**src/rtl/uart_tx_fifo_if.sv**
```systemverilog
// uart_tx_fifo_if: signals between memory_map, the transmit FIFO and the uart.
// The "slave" modport is the FIFO. The "master" modport is its environment:
// the memory_map write path and the uart.
// Build option: UART_TX_FIFO_OVERFLOW_EN adds the overflow / overflow_clr pair.
interface uart_tx_fifo_if #(
    parameter int DEPTH = 16
);
    localparam int LEVEL_W = $clog2(DEPTH) + 1;

    // Write side (memory_map)
    logic [7:0]         wr_data;
    logic               wr_req;
    logic               full;
    logic               empty;
    logic [LEVEL_W-1:0] level;

    // Transmit side (uart)
    logic [7:0]         tx_data;
    logic               tx_req;
    logic               tx_busy;

`ifdef UART_TX_FIFO_OVERFLOW_EN
    logic               overflow;
    logic               overflow_clr;

    modport slave (
        input  wr_data, wr_req, tx_busy, overflow_clr,
        output full, empty, level, tx_data, tx_req, overflow
    );

    modport master (
        output wr_data, wr_req, tx_busy, overflow_clr,
        input  full, empty, level, tx_data, tx_req, overflow
    );
`else
    modport slave (
        input  wr_data, wr_req, tx_busy,
        output full, empty, level, tx_data, tx_req
    );

    modport master (
        output wr_data, wr_req, tx_busy,
        input  full, empty, level, tx_data, tx_req
    );
`endif
endinterface

```
**src/rtl/uart_tx_fifo.sv**
```systemverilog
// uart_tx_fifo: byte FIFO plus transmit sequencer between memory_map's uart
// write path and the uart transmitter. It absorbs single-cycle byte writes and
// hands bytes to the uart one frame at a time with one-cycle tx_req pulses.
// Build option: UART_TX_FIFO_OVERFLOW_EN adds a sticky overflow flag for
// writes dropped while full. The flag is cleared by overflow_clr.
module uart_tx_fifo #(
    parameter int  DEPTH   = 16,
    localparam int LEVEL_W = $clog2(DEPTH) + 1
) (
    input  logic          clk,
    input  logic          reset,
    uart_tx_fifo_if.slave bus
);
    localparam int PTR_W = $clog2(DEPTH);

    typedef enum logic [1:0] {
        IDLE      = 2'd0,
        WAIT_BUSY = 2'd1,
        WAIT_DONE = 2'd2
    } state_t;

    state_t             state;
    logic [7:0]         mem [DEPTH];
    logic [PTR_W-1:0]   wptr;
    logic [PTR_W-1:0]   rptr;
    logic [LEVEL_W-1:0] level_q;
    logic [LEVEL_W-1:0] level_next;
    logic               full_q;
    logic               empty_q;
    logic [7:0]         tx_data_q;
    logic               tx_req_q;
    logic [1:0]         wait_cnt;
    logic               wr_accept;
    logic               pop;

    // A write is judged against the registered full flag. A pop in the same
    // cycle frees a slot only on the following cycle.
    assign wr_accept = bus.wr_req && !full_q;
    assign pop       = (state == IDLE) && !empty_q && !bus.tx_busy;

    // Next fill count: a write and a pop in the same cycle cancel out.
    always_comb begin
        // NOTE: default first so every path assigns level_next and no latch is inferred.
        level_next = level_q;
        unique case ({wr_accept, pop})
            2'b10:   level_next = level_q + LEVEL_W'(1);
            2'b01:   level_next = level_q - LEVEL_W'(1);
            default: level_next = level_q;
        endcase
    end

    // Byte storage. Only accepted writes land here.
    always_ff @(posedge clk) begin
        // NOTE: the array has no reset. Zeroed pointers and level make stale bytes unreachable.
        if (wr_accept) begin
            mem[wptr] <= bus.wr_data;
        end
    end

    // Write pointer advances once per accepted byte and wraps modulo DEPTH.
    always_ff @(posedge clk) begin
        // NOTE: non-blocking assignments keep every register sampling pre-edge values.
        if (reset) begin
            wptr <= '0;
        end else if (wr_accept) begin
            wptr <= wptr + PTR_W'(1);
        end
    end

    // Registered fill status. All three flags update together, one cycle after the cause.
    always_ff @(posedge clk) begin
        if (reset) begin
            level_q <= '0;
            full_q  <= 1'b0;
            empty_q <= 1'b1;
        end else begin
            level_q <= level_next;
            full_q  <= (level_next == LEVEL_W'(DEPTH));
            empty_q <= (level_next == '0);
        end
    end

    // Transmit sequencer. It pops one byte per uart frame and gives up waiting
    // for tx_busy after four quiet cycles.
    always_ff @(posedge clk) begin
        if (reset) begin
            state     <= IDLE;
            tx_req_q  <= 1'b0;
            tx_data_q <= 8'h00;
            rptr      <= '0;
            wait_cnt  <= '0;
        end else begin
            tx_req_q <= 1'b0;
            unique case (state)
                IDLE: begin
                    if (pop) begin
                        tx_data_q <= mem[rptr];
                        rptr      <= rptr + PTR_W'(1);
                        tx_req_q  <= 1'b1;
                        wait_cnt  <= '0;
                        state     <= WAIT_BUSY;
                    end
                end
                WAIT_BUSY: begin
                    if (bus.tx_busy) begin
                        state <= WAIT_DONE;
                    end else if (wait_cnt == 2'd3) begin
                        // The uart ignored the request. The byte is treated as sent.
                        state <= IDLE;
                    end else begin
                        wait_cnt <= wait_cnt + 2'd1;
                    end
                end
                WAIT_DONE: begin
                    if (!bus.tx_busy) begin
                        state <= IDLE;
                    end
                end
                default: state <= IDLE;
            endcase
        end
    end

`ifdef UART_TX_FIFO_OVERFLOW_EN
    logic overflow_q;

    // Sticky drop flag. Setting it wins over a clear in the same cycle.
    always_ff @(posedge clk) begin
        if (reset) begin
            overflow_q <= 1'b0;
        end else if (bus.wr_req && full_q) begin
            overflow_q <= 1'b1;
        end else if (bus.overflow_clr) begin
            overflow_q <= 1'b0;
        end
    end

    assign bus.overflow = overflow_q;
`endif

    assign bus.level   = level_q;
    assign bus.full    = full_q;
    assign bus.empty   = empty_q;
    assign bus.tx_data = tx_data_q;
    assign bus.tx_req  = tx_req_q;

endmodule
```
**src/flat_wrapper.sv**
```systemverilog
// flat-port wrapper written by rule: the top's interface ports become plain ports
module uart_tx_fifo_flat 
#(
    parameter int  DEPTH   = 16,
    localparam int LEVEL_W = $clog2(DEPTH) + 1
)
  (clk, reset, bus_wr_data, bus_wr_req, bus_tx_busy, bus_full, bus_empty, bus_level, bus_tx_data, bus_tx_req);
  uart_tx_fifo_if #(.DEPTH(DEPTH)) bus_i ();
  input  logic clk;
  input  logic reset;
  input wire logic [$bits(bus_i.wr_data)-1:0] bus_wr_data;
  input wire logic [$bits(bus_i.wr_req)-1:0] bus_wr_req;
  input wire logic [$bits(bus_i.tx_busy)-1:0] bus_tx_busy;
  output wire logic [$bits(bus_i.full)-1:0] bus_full;
  output wire logic [$bits(bus_i.empty)-1:0] bus_empty;
  output wire logic [$bits(bus_i.level)-1:0] bus_level;
  output wire logic [$bits(bus_i.tx_data)-1:0] bus_tx_data;
  output wire logic [$bits(bus_i.tx_req)-1:0] bus_tx_req;
  assign bus_i.wr_data = bus_wr_data;
  assign bus_i.wr_req = bus_wr_req;
  assign bus_i.tx_busy = bus_tx_busy;
  assign bus_full = bus_i.full;
  assign bus_empty = bus_i.empty;
  assign bus_level = bus_i.level;
  assign bus_tx_data = bus_i.tx_data;
  assign bus_tx_req = bus_i.tx_req;
  uart_tx_fifo #(.DEPTH(DEPTH)) u_core (.clk(clk), .reset(reset), .bus(bus_i));
endmodule
```
**config.mk**
```make
export PLATFORM = asap7
export DESIGN_NAME = uart_tx_fifo_flat
export DESIGN_NICKNAME = d
export VERILOG_FILES = /design/src/rtl/uart_tx_fifo_if.sv /design/src/rtl/uart_tx_fifo.sv /design/src/flat_wrapper.sv
export SDC_FILE = /design/constraint.sdc
export NUM_CORES = 1
export LEC_CHECK = 0
export BUFFER_PORTS_ARGS = -buffer_cell BUFx4_ASAP7_75t_R
export CORE_ASPECT_RATIO = 0.9
export CORE_MARGIN = 1
export CORE_UTILIZATION = 30
export CORNER = BC
export DETAILED_ROUTE_END_ITERATION = 7
export PLACE_DENSITY = 0.47
export SYNTH_ARGS = -nofsm -noshare
export SYNTH_HDL_FRONTEND = slang
export SYNTH_SLANG_ARGS = --single-unit
```
**constraint.sdc**
```tcl
# times in ps, capacitances in fF
create_clock -name clk -period 540 [get_ports clk]
set_clock_uncertainty 10 [all_clocks]
set_input_delay 81 -clock clk [delete_from_list [all_inputs] [get_ports clk]]
set_output_delay 81 -clock clk [all_outputs]
set_load 1 [all_outputs]
```
**Word-level counts from Yosys, hierarchy flattened**

Memories as Yosys holds them, arrays and structs flattened. A register that Yosys moved wholly into a read port is not among the register bits.
Index checks and enable logic that the tools add are counted.

- Add/subtract/negate cells: 5
- Equal/unequal tests: 11
- Mux-type cells: 13
- Bitwise gates (word level): 1
- Reduce and logical (&&, ||, !) cells: 13

Operator list:

| kind | number |
|---|---|
| 2-bit two-way mux | 7 |
| 5-bit one-hot mux with 2 select lines | 1 |
| 4-bit by 1-bit adder with 4-bit output, second input constant | 2 |
| 2-bit equality test, second input constant | 3 |
| 2-bit inequality test, second input constant | 3 |
| 2-bit one-hot mux with 3 select lines | 1 |
| 5-bit by 1-bit adder with 5-bit output, second input constant | 1 |
| 5-bit equality test, second input constant | 1 |
| 5-bit logical NOT | 1 |
| 5-bit by 1-bit subtractor with 5-bit output, second input constant | 1 |
| 2-bit by 1-bit equality test with 1-bit output, second input constant | 2 |
| 2-bit one-hot mux with 2 select lines | 1 |
| 4-bit AND reduction | 1 |
| 1-bit logical AND | 3 |
| 1-bit logical NOT | 3 |
| 1-bit two-way mux | 3 |
| 3-bit by 2-bit inequality test with 1-bit output, second input constant | 1 |
| 3-bit AND reduction | 1 |
| 2-bit by 1-bit adder with 2-bit output, second input constant | 1 |
| 2-bit logical NOT | 1 |
| 2-bit by 1-bit inequality test with 1-bit output, second input constant | 1 |
| 2-bit AND reduction | 1 |
| 2-bit nonzero test | 1 |
| 2-bit OR reduction | 1 |
| 1-bit NOT | 1 |

- Register bits after elaboration: 20
- Memory bits (writable): 128
- Bits of input ports: 12
- Output and inout port bits: 16
- Logic and storage cells: 52
- Memories kept: 1

Memories:

| memory | words | width | rd ports | clocked after Yosys merged registers in | wr ports | line | RTL |
|---|---|---|---|---|---|---|---|
| u_core.mem | 16 | 8 | 1 | 1 | 1 | uart_tx_fifo.sv:23 | `logic [7:0] mem [DEPTH];` |

**Longest topological paths before layout**

Gate-level depths: netlist of run 1.

- Depth in word-level cells: 6
- Depth in mapped cells: 8
- Gate-level depth less buffers: 8

**Worst setup path before layout of run 1**

OpenSTA, ideal clock, no wires.

- Path kind: input port to flip-flop
- From: in bus_wr_req
- To: reg u_core.full_q, in the netlist u_core.bus.full
- Library setup time: 15.2 ps
- Arrival time: 247.1 ps
- Required time: 514.8 ps
- Setup slack: 267.7 ps
- Stages on the path: 8
- Path buffers: 0
- Cell sequence: NAND2x2 -> AND5x2 -> FAx1 -> NOR2x1 -> AND4x1 -> OR2x2 -> XNOR2x2 -> AND3x2

- Longest elaborated chain between the ends: 4
- Elaborated cells on any way between the ends: 5
- Classes of those cells: eq/ne (3); mux (1); reduce/logical (1)

Ends and longest elaborated chain:

| item | line | RTL |
|---|---|---|
| start: declaration | flat_wrapper.sv:12 | `input wire logic [$bits(bus_i.wr_req)-1:0] bus_wr_req;` |
| 1-bit logical AND (*) | uart_tx_fifo.sv:38 | `assign wr_accept = bus.wr_req && !full_q;` |
| 2-bit by 1-bit equality test with 1-bit output / 2-bit equality test (equally long branches) | uart_tx_fifo.sv:45 | `unique case ({wr_accept, pop})` |
| 5-bit one-hot mux with 2 select lines (*) | uart_tx_fifo.sv:45 |  |
| 5-bit equality test (*) | uart_tx_fifo.sv:78 | `full_q <= (level_next == LEVEL_W'(DEPTH));` |
| end signal: assignment | uart_tx_fifo.sv:78 |  |
| end: declaration | uart_tx_fifo.sv:28 | `logic full_q;` |

Every way passes the cells marked *; elsewhere a longest branch is shown, timed or not.
A chain may end at the register's enable or synchronous reset.

==> summary.md, run 1 <==
| Metric | Value |
|---|---|
| Detail Route Antenna Nets | 0 |
| H-tree levels | 4 |
| Outcome | complete, no violations |
| Yosys cell types | 35 |
| Switching power total | 0.000375 W |
| Setup TNS | 0 ps |
| First-pass GRT wire length | 3660 um |
| Iteration-0 DRC count of the detailed router | 139 |
| Final Critical Period | 318 ps |
| Crit-path max FO | 100 |
| Synth Net Count | 854 |
| Nets | 839 |
| R2R Path Start | u_core.rptr[0]$_SDFFE_PP0P_ |
| Top cell type's share of synthesized area | 42.9% |
| # clock sinks | 156 |
| Die area | 432 sq um |
| R2R Setup Slk | 222 ps |
| Mapped Cells | 841 |
| Share of layout cells above drive strength 1 | 30.6% |
| FF-to-FF End | u_core.bus.tx_data[6]$_SDFFE_PP0P_ |
| Cts repair resizes | 0 |
| PortBufs | 27 |
| Routed len/inst | 2.56 um |
| R2R cell count | 6 |
| Initial Util | 30.5% |
| Row count | 65 |
| Clock-pin slew on the worst setup and hold paths | 13 ps |
| Most common flop cell mapped by yosys | DFFHQNx1 |
| Final hold slack | 25.6 ps |
| Synth Area per Inst | 0.126 sq um |
| Final Hold Fails | 0 |
| Total CTS buffers | 17 |
| Clk network pwr share | 34.4% |
| DP Area | 108 sq um |
| Hold Path Origin | bus_tx_busy |
| Sequential power share | 42.1% |
| Total global-route track usage | 7.02% |
| Multi-input gate area | 51.3 sq um |
| Period Utilization, post-route | 59.0% |
| GR Overflow Total | 0 |
| # setup viols final | 0 |
| Final-layout fill cell count | 1,636 |
| CTS tree | built |
| RSZ-0062 raised after global routing | false |
| Post-CTS Setup Repair Bufs | 0 |
| Switching Fraction | 26.7% |
| Post-Syn Area | 106 sq um |
| Slew headroom | 43.5% |
| FMAX | 3140 MHz |
| CTS Hold Bufs | 0 |
| Required @ worst endpoint | 581 ps |
| Synth top area cells | DFFHQNx1, AO21x1, NAND2x1 |
| Combinational share of power | 23.5% |
| Area grow syn2layout | 7.43% |
| CTS Root Cell | BUFx4 |
| Hold depth | 2 |
| Power per cell area | 12,300 nW/um^2 |
| Kind of critical path | flop to flop |
| CP arrival | 359 ps |
| CP Capture Type | flop |
| Via density | 7.20 |
| Slowest-stage cell, CP | INVx1 |
| Leak pwr | 76.1 nW |
| Hold EP | u_core.state[1]$_SDFFE_PP0P_ |
| Vias in the first global route | 6,052 |
| Largest net degree at the start of global routing | 101 |
| First-pass detailed-route iteration total | 3 |
| Max incr delay on CP | 101 ps |
| Via Count | 6,973 |
| Commonest non-fill, non-tap cells in the layout | DFFHQNx1, AO21x1, NAND2x1 |
| Worst-path cell chain | BUFx6f, INVx1, AO21x1, OA211x2, OR4x1, AOI21x1 |
| HP Class | input port to flop |
| FF+latch count, synth | 156 |
| Max rail drop VDD | 3590 uV |
| Post-synthesis async set-or-reset flop share | 0% |
| Worst skew pair latency | 65 ps |
| DRC Markers | 0 |
| Max Cap Viol | 0 |
| Post-Layout Inst Area | 114 sq um |
| Sequential area share after synthesis | 42.9% |
| Slew Limit Fails | 0 |
| Register area | 45.5 sq um |
| IO Count | 28 |
| Critical Path Start Type | flop |
| Worst-Margin Slew | 181 ps |
| Die Y-Extent | 19.8 um |
| Total power | 0.00140 W |
| Internal | 0.00103 W |
| Clk buf depth | 2 |
| Placer Congestion | 0.565 |
| # diodes | 0 |
| Synth warn | 1 |
| Routed wire length | 2490 um |
| Synth area leader | DFFHQNx1 |
| Die W | 21.8 um |
| Most common cell after layout, fill and taps aside | DFFHQNx1 |
| Core area | 347 sq um |
| Final HPWL DP | 1630 um |
-- state kept, by name, summed over array words and instances (netlist names) --
register and count:
u_core.mem 128, u_core.bus.tx_data 8, u_core.bus.level 5, u_core.wptr 4, u_core.bus.empty 1, u_core.wait_cnt 2, u_core.bus.tx_req 1, u_core.rptr 4
u_core.bus.full 1, u_core.state 2
-- worst max path at each step --
stage | from | endpoint | slack (ps) | depth (start not counted)
2_1_floorplan | bus_wr_req | u_core.bus.full$_SDFF_PP0_ | 268 | 8
3_3_place_gp | u_core.rptr[0]$_SDFFE_PP0P_ | u_core.bus.tx_data[1]$_SDFFE_PP0P_ | 227 | 6
3_5_place_dp | u_core.rptr[0]$_SDFFE_PP0P_ | u_core.bus.tx_data[6]$_SDFFE_PP0P_ | 224 | 6
4_1_cts | u_core.rptr[0]$_SDFFE_PP0P_ | u_core.bus.tx_data[6]$_SDFFE_PP0P_ | 217 | 6
5_1_grt | u_core.rptr[0]$_SDFFE_PP0P_ | u_core.bus.tx_data[6]$_SDFFE_PP0P_ | 204 | 6
6_report | u_core.rptr[0]$_SDFFE_PP0P_ | u_core.bus.tx_data[6]$_SDFFE_PP0P_ | 222 | 6
-- critical path, delay by kind of cell, from the launching register on --
kind | cells | cell delay (ps)
flops | 1 | 41
buf+inv | 2 | 135
compound gates | 3 | 69
simple gates | 1 | 29
-- stage by stage --
| stage | setup slack, ps | util, % | cells |
|---|---|---|---|
| floorplan | 268 | - | 841 |
| global placement | 227 | 31.0 | 937 |
| detailed placement | 224 | 31.0 | 937 |
| CTS | 217 | 32.8 | 969 |
| global route | 204 | 32.8 | 969 |
| finish | 222 | 32.8 | 969 |
-- cells in the mapped netlist (2+ instances only) --
cell,instances
AND2x2,44
AND3x1,28
AND4x1,6
AO21x1,115
AOI21x1,10
BUFx2,38
BUFx3,24
DFFHQNx1,156
INVx1,91
NAND2x1,95
NOR2x1,57
OA211x2,65
OA21x2,66
OAI21x1,2
OR2x2,2
OR3x1,8
OR4x1,9
XNOR2x1,2
XNOR2x2,7
-- power by group through the flow --
| stage | clock network, W | logic, W | registers [W] |
|---|---|---|---|
| 2_1_floorplan | 0 | 0.000290 | 0.000596 |
| 3_3_place_gp | 0 | 0.000332 | 0.000606 |
| 5_1_grt | 0.000500 | 0.000346 | 0.000594 |
| 4_1_cts | 0.000487 | 0.000332 | 0.000591 |
| 3_5_place_dp | 0 | 0.000330 | 0.000606 |
| 6_report | 0.000482 | 0.000330 | 0.000591 |
-- cell families after synthesis --
logic type               after synthesis  synth area share, %
adder cells (fa/ha/maj)                1                0.193
XOR/XNOR                              10                 1.54
flip-flops                           156                 42.9
AND/OR/NAND/NOR                      257                 21.8
AO/OA/AOI/OAI                        261                 24.8
buffers and inverters                156                 8.66
-- layout make-up --
cell class	instances	share of cell area, %
Clock buffer	28	5.05
Clock inverter	4	0.333
Inverter	92	3.55
Multi-Input combinational cell	529	45.0
Sequential cell	156	40.0
Tap cell	130	3.33
Timing Repair Buffer	30	2.70
-- layer usage --
| metal | routed length, um | part of all wire, % | vias up | GRT usage [%] |
|---|---|---|---|---|
| M7 | 0 | 0 | - | 0 |
| M6 | 0 | 0 | 0 | 0 |
| M5 | 34 | 1.4 | 0 | 1.39 |
| M4 | 109 | 4.4 | 31 | 1.82 |
| M3 | 1140 | 46 | 237 | 13.2 |
| M2 | 1200 | 48 | 3955 | 17.7 |
| M1 | - | - | 2750 | - |
No activity file was read; power rests on OpenSTA's default activity.
==> inputs of run 2 (changes only) <==
==> constraint.sdc (replaced) <==
# times in ps, capacitances in fF
create_clock -name clk -period 301 [get_ports clk]
set_clock_uncertainty 10 [all_clocks]
set_input_delay 45.15 -clock clk [delete_from_list [all_inputs] [get_ports clk]]
set_output_delay 45.15 -clock clk [all_outputs]
set_load 1 [all_outputs]
==> run 2 against run 1 <==
  * Final cell count up 2.2%
  * Via count down 0.27%
  * Cell area up 1.3%
  * Fmax up 23%
  * Flip-flop and latch count unchanged
  * Clock-buffer cell count down 4
  * Worst hold slack worse by 24 ps
  * Die area unchanged
  * Global-route usage down 0.51 points
  * Core utilization up 0.44 points
  * Critical endpoint unchanged
  * Largest power group unchanged
==> summary.md, run 2 (synthesis results as in run 1) <==
| Metric | Value |
|---|---|
| Slowest-stage cell, CP | DFFHQNx2 |
| CTS Root Cell | BUFx4 |
| # clock sinks | 156 |
| Row count | 65 |
| Post-CTS Setup Repair Bufs | 0 |
| First-pass GRT wire length | 3480 um |
| Core area | 347 sq um |
| CP arrival | 299 ps |
| Via Count | 6,954 |
| Max FFs per register | 128 |
| Final Critical Period | 259 ps |
| Routed len/inst | 2.30 um |
| Detail Route Antenna Nets | 0 |
| Max incr delay on CP | 75 ps |
| DP Worst Slack | 36.2 ps |
| Cts repair resizes | 0 |
| Largest net degree at the start of global routing | 67 |
| Total power | 0.00248 W |
| Kind of critical path | flop to flop |
| Hold depth | 2 |
| Iteration-0 DRC count of the detailed router | 149 |
| Final WS setup | 41.9 ps |
| Worst-Margin Slew | 149 ps |
| Worst-path cell chain | BUFx6f, NAND2x1, OA211x2, INVx1, OA211x2, OR4x1, AOI21x1 |
| CP Capture Type | flop |
| GR Overflow Total | 0 |
| Slew headroom | 53.4% |
| H-tree levels | 4 |
| Via density | 7.02 |
| Critical Path Start Type | flop |
| Multi-input gate area | 51.3 sq um |
| Clk buf depth | 2 |
| Setup TNS | 0 ps |
| Hold EP | u_core.mem[8][7]$_DFFE_PP_ |
| R2R Path Start | u_core.rptr[0]$_SDFFE_PP0P_ |
| Final HPWL DP | 1490 um |
| R2R Setup Slk | 42 ps |
| R2R cell count | 7 |
| Area grow syn2layout | 8.88% |
| First-pass detailed-route iteration total | 3 |
| Hold Path Origin | bus_wr_data[7] |
| Most common cell after layout, fill and taps aside | DFFHQNx1 |
| Worst skew pair latency | 66 ps |
| Max Cap Viol | 0 |
| Crit-path max FO | 26 |
| IO Count | 28 |
| Initial Util | 30.5% |
| Clock-pin slew on the worst setup and hold paths | 15 ps |
| Final-layout fill cell count | 1,634 |
| Placer Congestion | 0.531 |
| CTS Hold Bufs | 3 |
| # setup viols final | 0 |
| Nets | 860 |
| DRC Markers | 0 |
| Commonest non-fill, non-tap cells in the layout | DFFHQNx1, AO21x1, NAND2x1 |
| Die Y-Extent | 19.8 um |
| FF-to-FF End | u_core.bus.tx_data[6]$_SDFFE_PP0P_ |
| Period Utilization, post-route | 86.1% |
| Outcome | complete, no violations |
| HP Class | input port to flop |
| Required @ worst endpoint | 341 ps |
| Die W | 21.8 um |
| Slew Limit Fails | 0 |
| FMAX | 3860 MHz |
| Total global-route track usage | 6.52% |
| Leak pwr | 77.5 nW |
| Vias in the first global route | 6,160 |
| RSZ-0062 raised after global routing | false |
| # diodes | 0 |
| Die area | 432 sq um |
| Post-Layout Inst Area | 115 sq um |
| PortBufs | 27 |
| Routed wire length | 2280 um |
| Total CTS buffers | 17 |
| Register area | 45.5 sq um |
| Power per cell area | 21,500 nW/um^2 |
| Core Util, Final | 33.2% |
| Crit path top cell by count | OA211x2 |
| CTS tree | built |
| DP Area | 109 sq um |
| Share of layout cells above drive strength 1 | 32.3% |
| Max rail drop VDD | 7270 uV |
| Final Hold Fails | 0 |
| Biggest register | u_core.mem |
[run 2: cell count changes in the layout (fill, tap and decap cells not counted)]
cell,previous run,this run
BUFx24,2,3
BUFx12,5,0
BUFx4f,1,2
BUFx2,3,13
INVx6,0,3
BUFx6f,1,3
BUFx3,2,10
INVx3,1,2
[run 2: worst max-delay path by stage]
stage	startpoint	endpoint	slack [ps]	depth (start not counted)
5_1_grt	u_core.rptr[0]$_SDFFE_PP0P_	u_core.bus.tx_data[6]$_SDFFE_PP0P_	37	6
3_3_place_gp	bus_wr_req	u_core.bus.full$_SDFF_PP0_	36	9
6_report	u_core.rptr[0]$_SDFFE_PP0P_	u_core.bus.tx_data[6]$_SDFFE_PP0P_	42	7
3_5_place_dp	bus_wr_req	u_core.bus.full$_SDFF_PP0_	36	9
2_1_floorplan	u_core.bus.full$_SDFF_PP0_	u_core.bus.full$_SDFF_PP0_	57	8
4_1_cts	u_core.rptr[0]$_SDFFE_PP0P_	u_core.bus.tx_data[6]$_SDFFE_PP0P_	50	6
[run 2: metal layers]
metal  global-route usage, %  wire [um]  vias up
M1                         -          -     2792
M2                      16.7       1110     3920
M3                      12.1       1050      208
M4                      1.55         87       34
M5                      1.33         38        0
M6                         0          0        0
M7                         0          0        -
[run 2: layout make-up]
type                            instances  area share [%]
Clock buffer                           24            4.39
Clock inverter                          8           0.695
Inverter                               92            3.50
Multi-Input combinational cell        529            44.5
Sequential cell                       156            39.5
Tap cell                              130            3.29
Timing Repair Buffer                   51            4.22
[run 2: where the power goes]
group          internal [W]  switching [W]  total, W
Combinational      0.000337       0.000257  0.000594
Sequential         0.000971      0.0000892   0.00106
Clock              0.000490       0.000340  0.000831
Total               0.00180       0.000687   0.00248
[run 2: through the flow]
step,hold slack [ps],std cells
after CTS,0.370,982
after detailed placement,33.5,947
final,1.88,990
after global placement,33.3,947
after floorplan,31.5,841
after global routing,1.33,990
[run 2: critical path, delay by kind of cell (launching register included)]
kind / cells / cell delay (ps)
compound gates: 3 / 59
buf+inv: 2 / 38
simple gates: 2 / 47
flops: 1 / 75
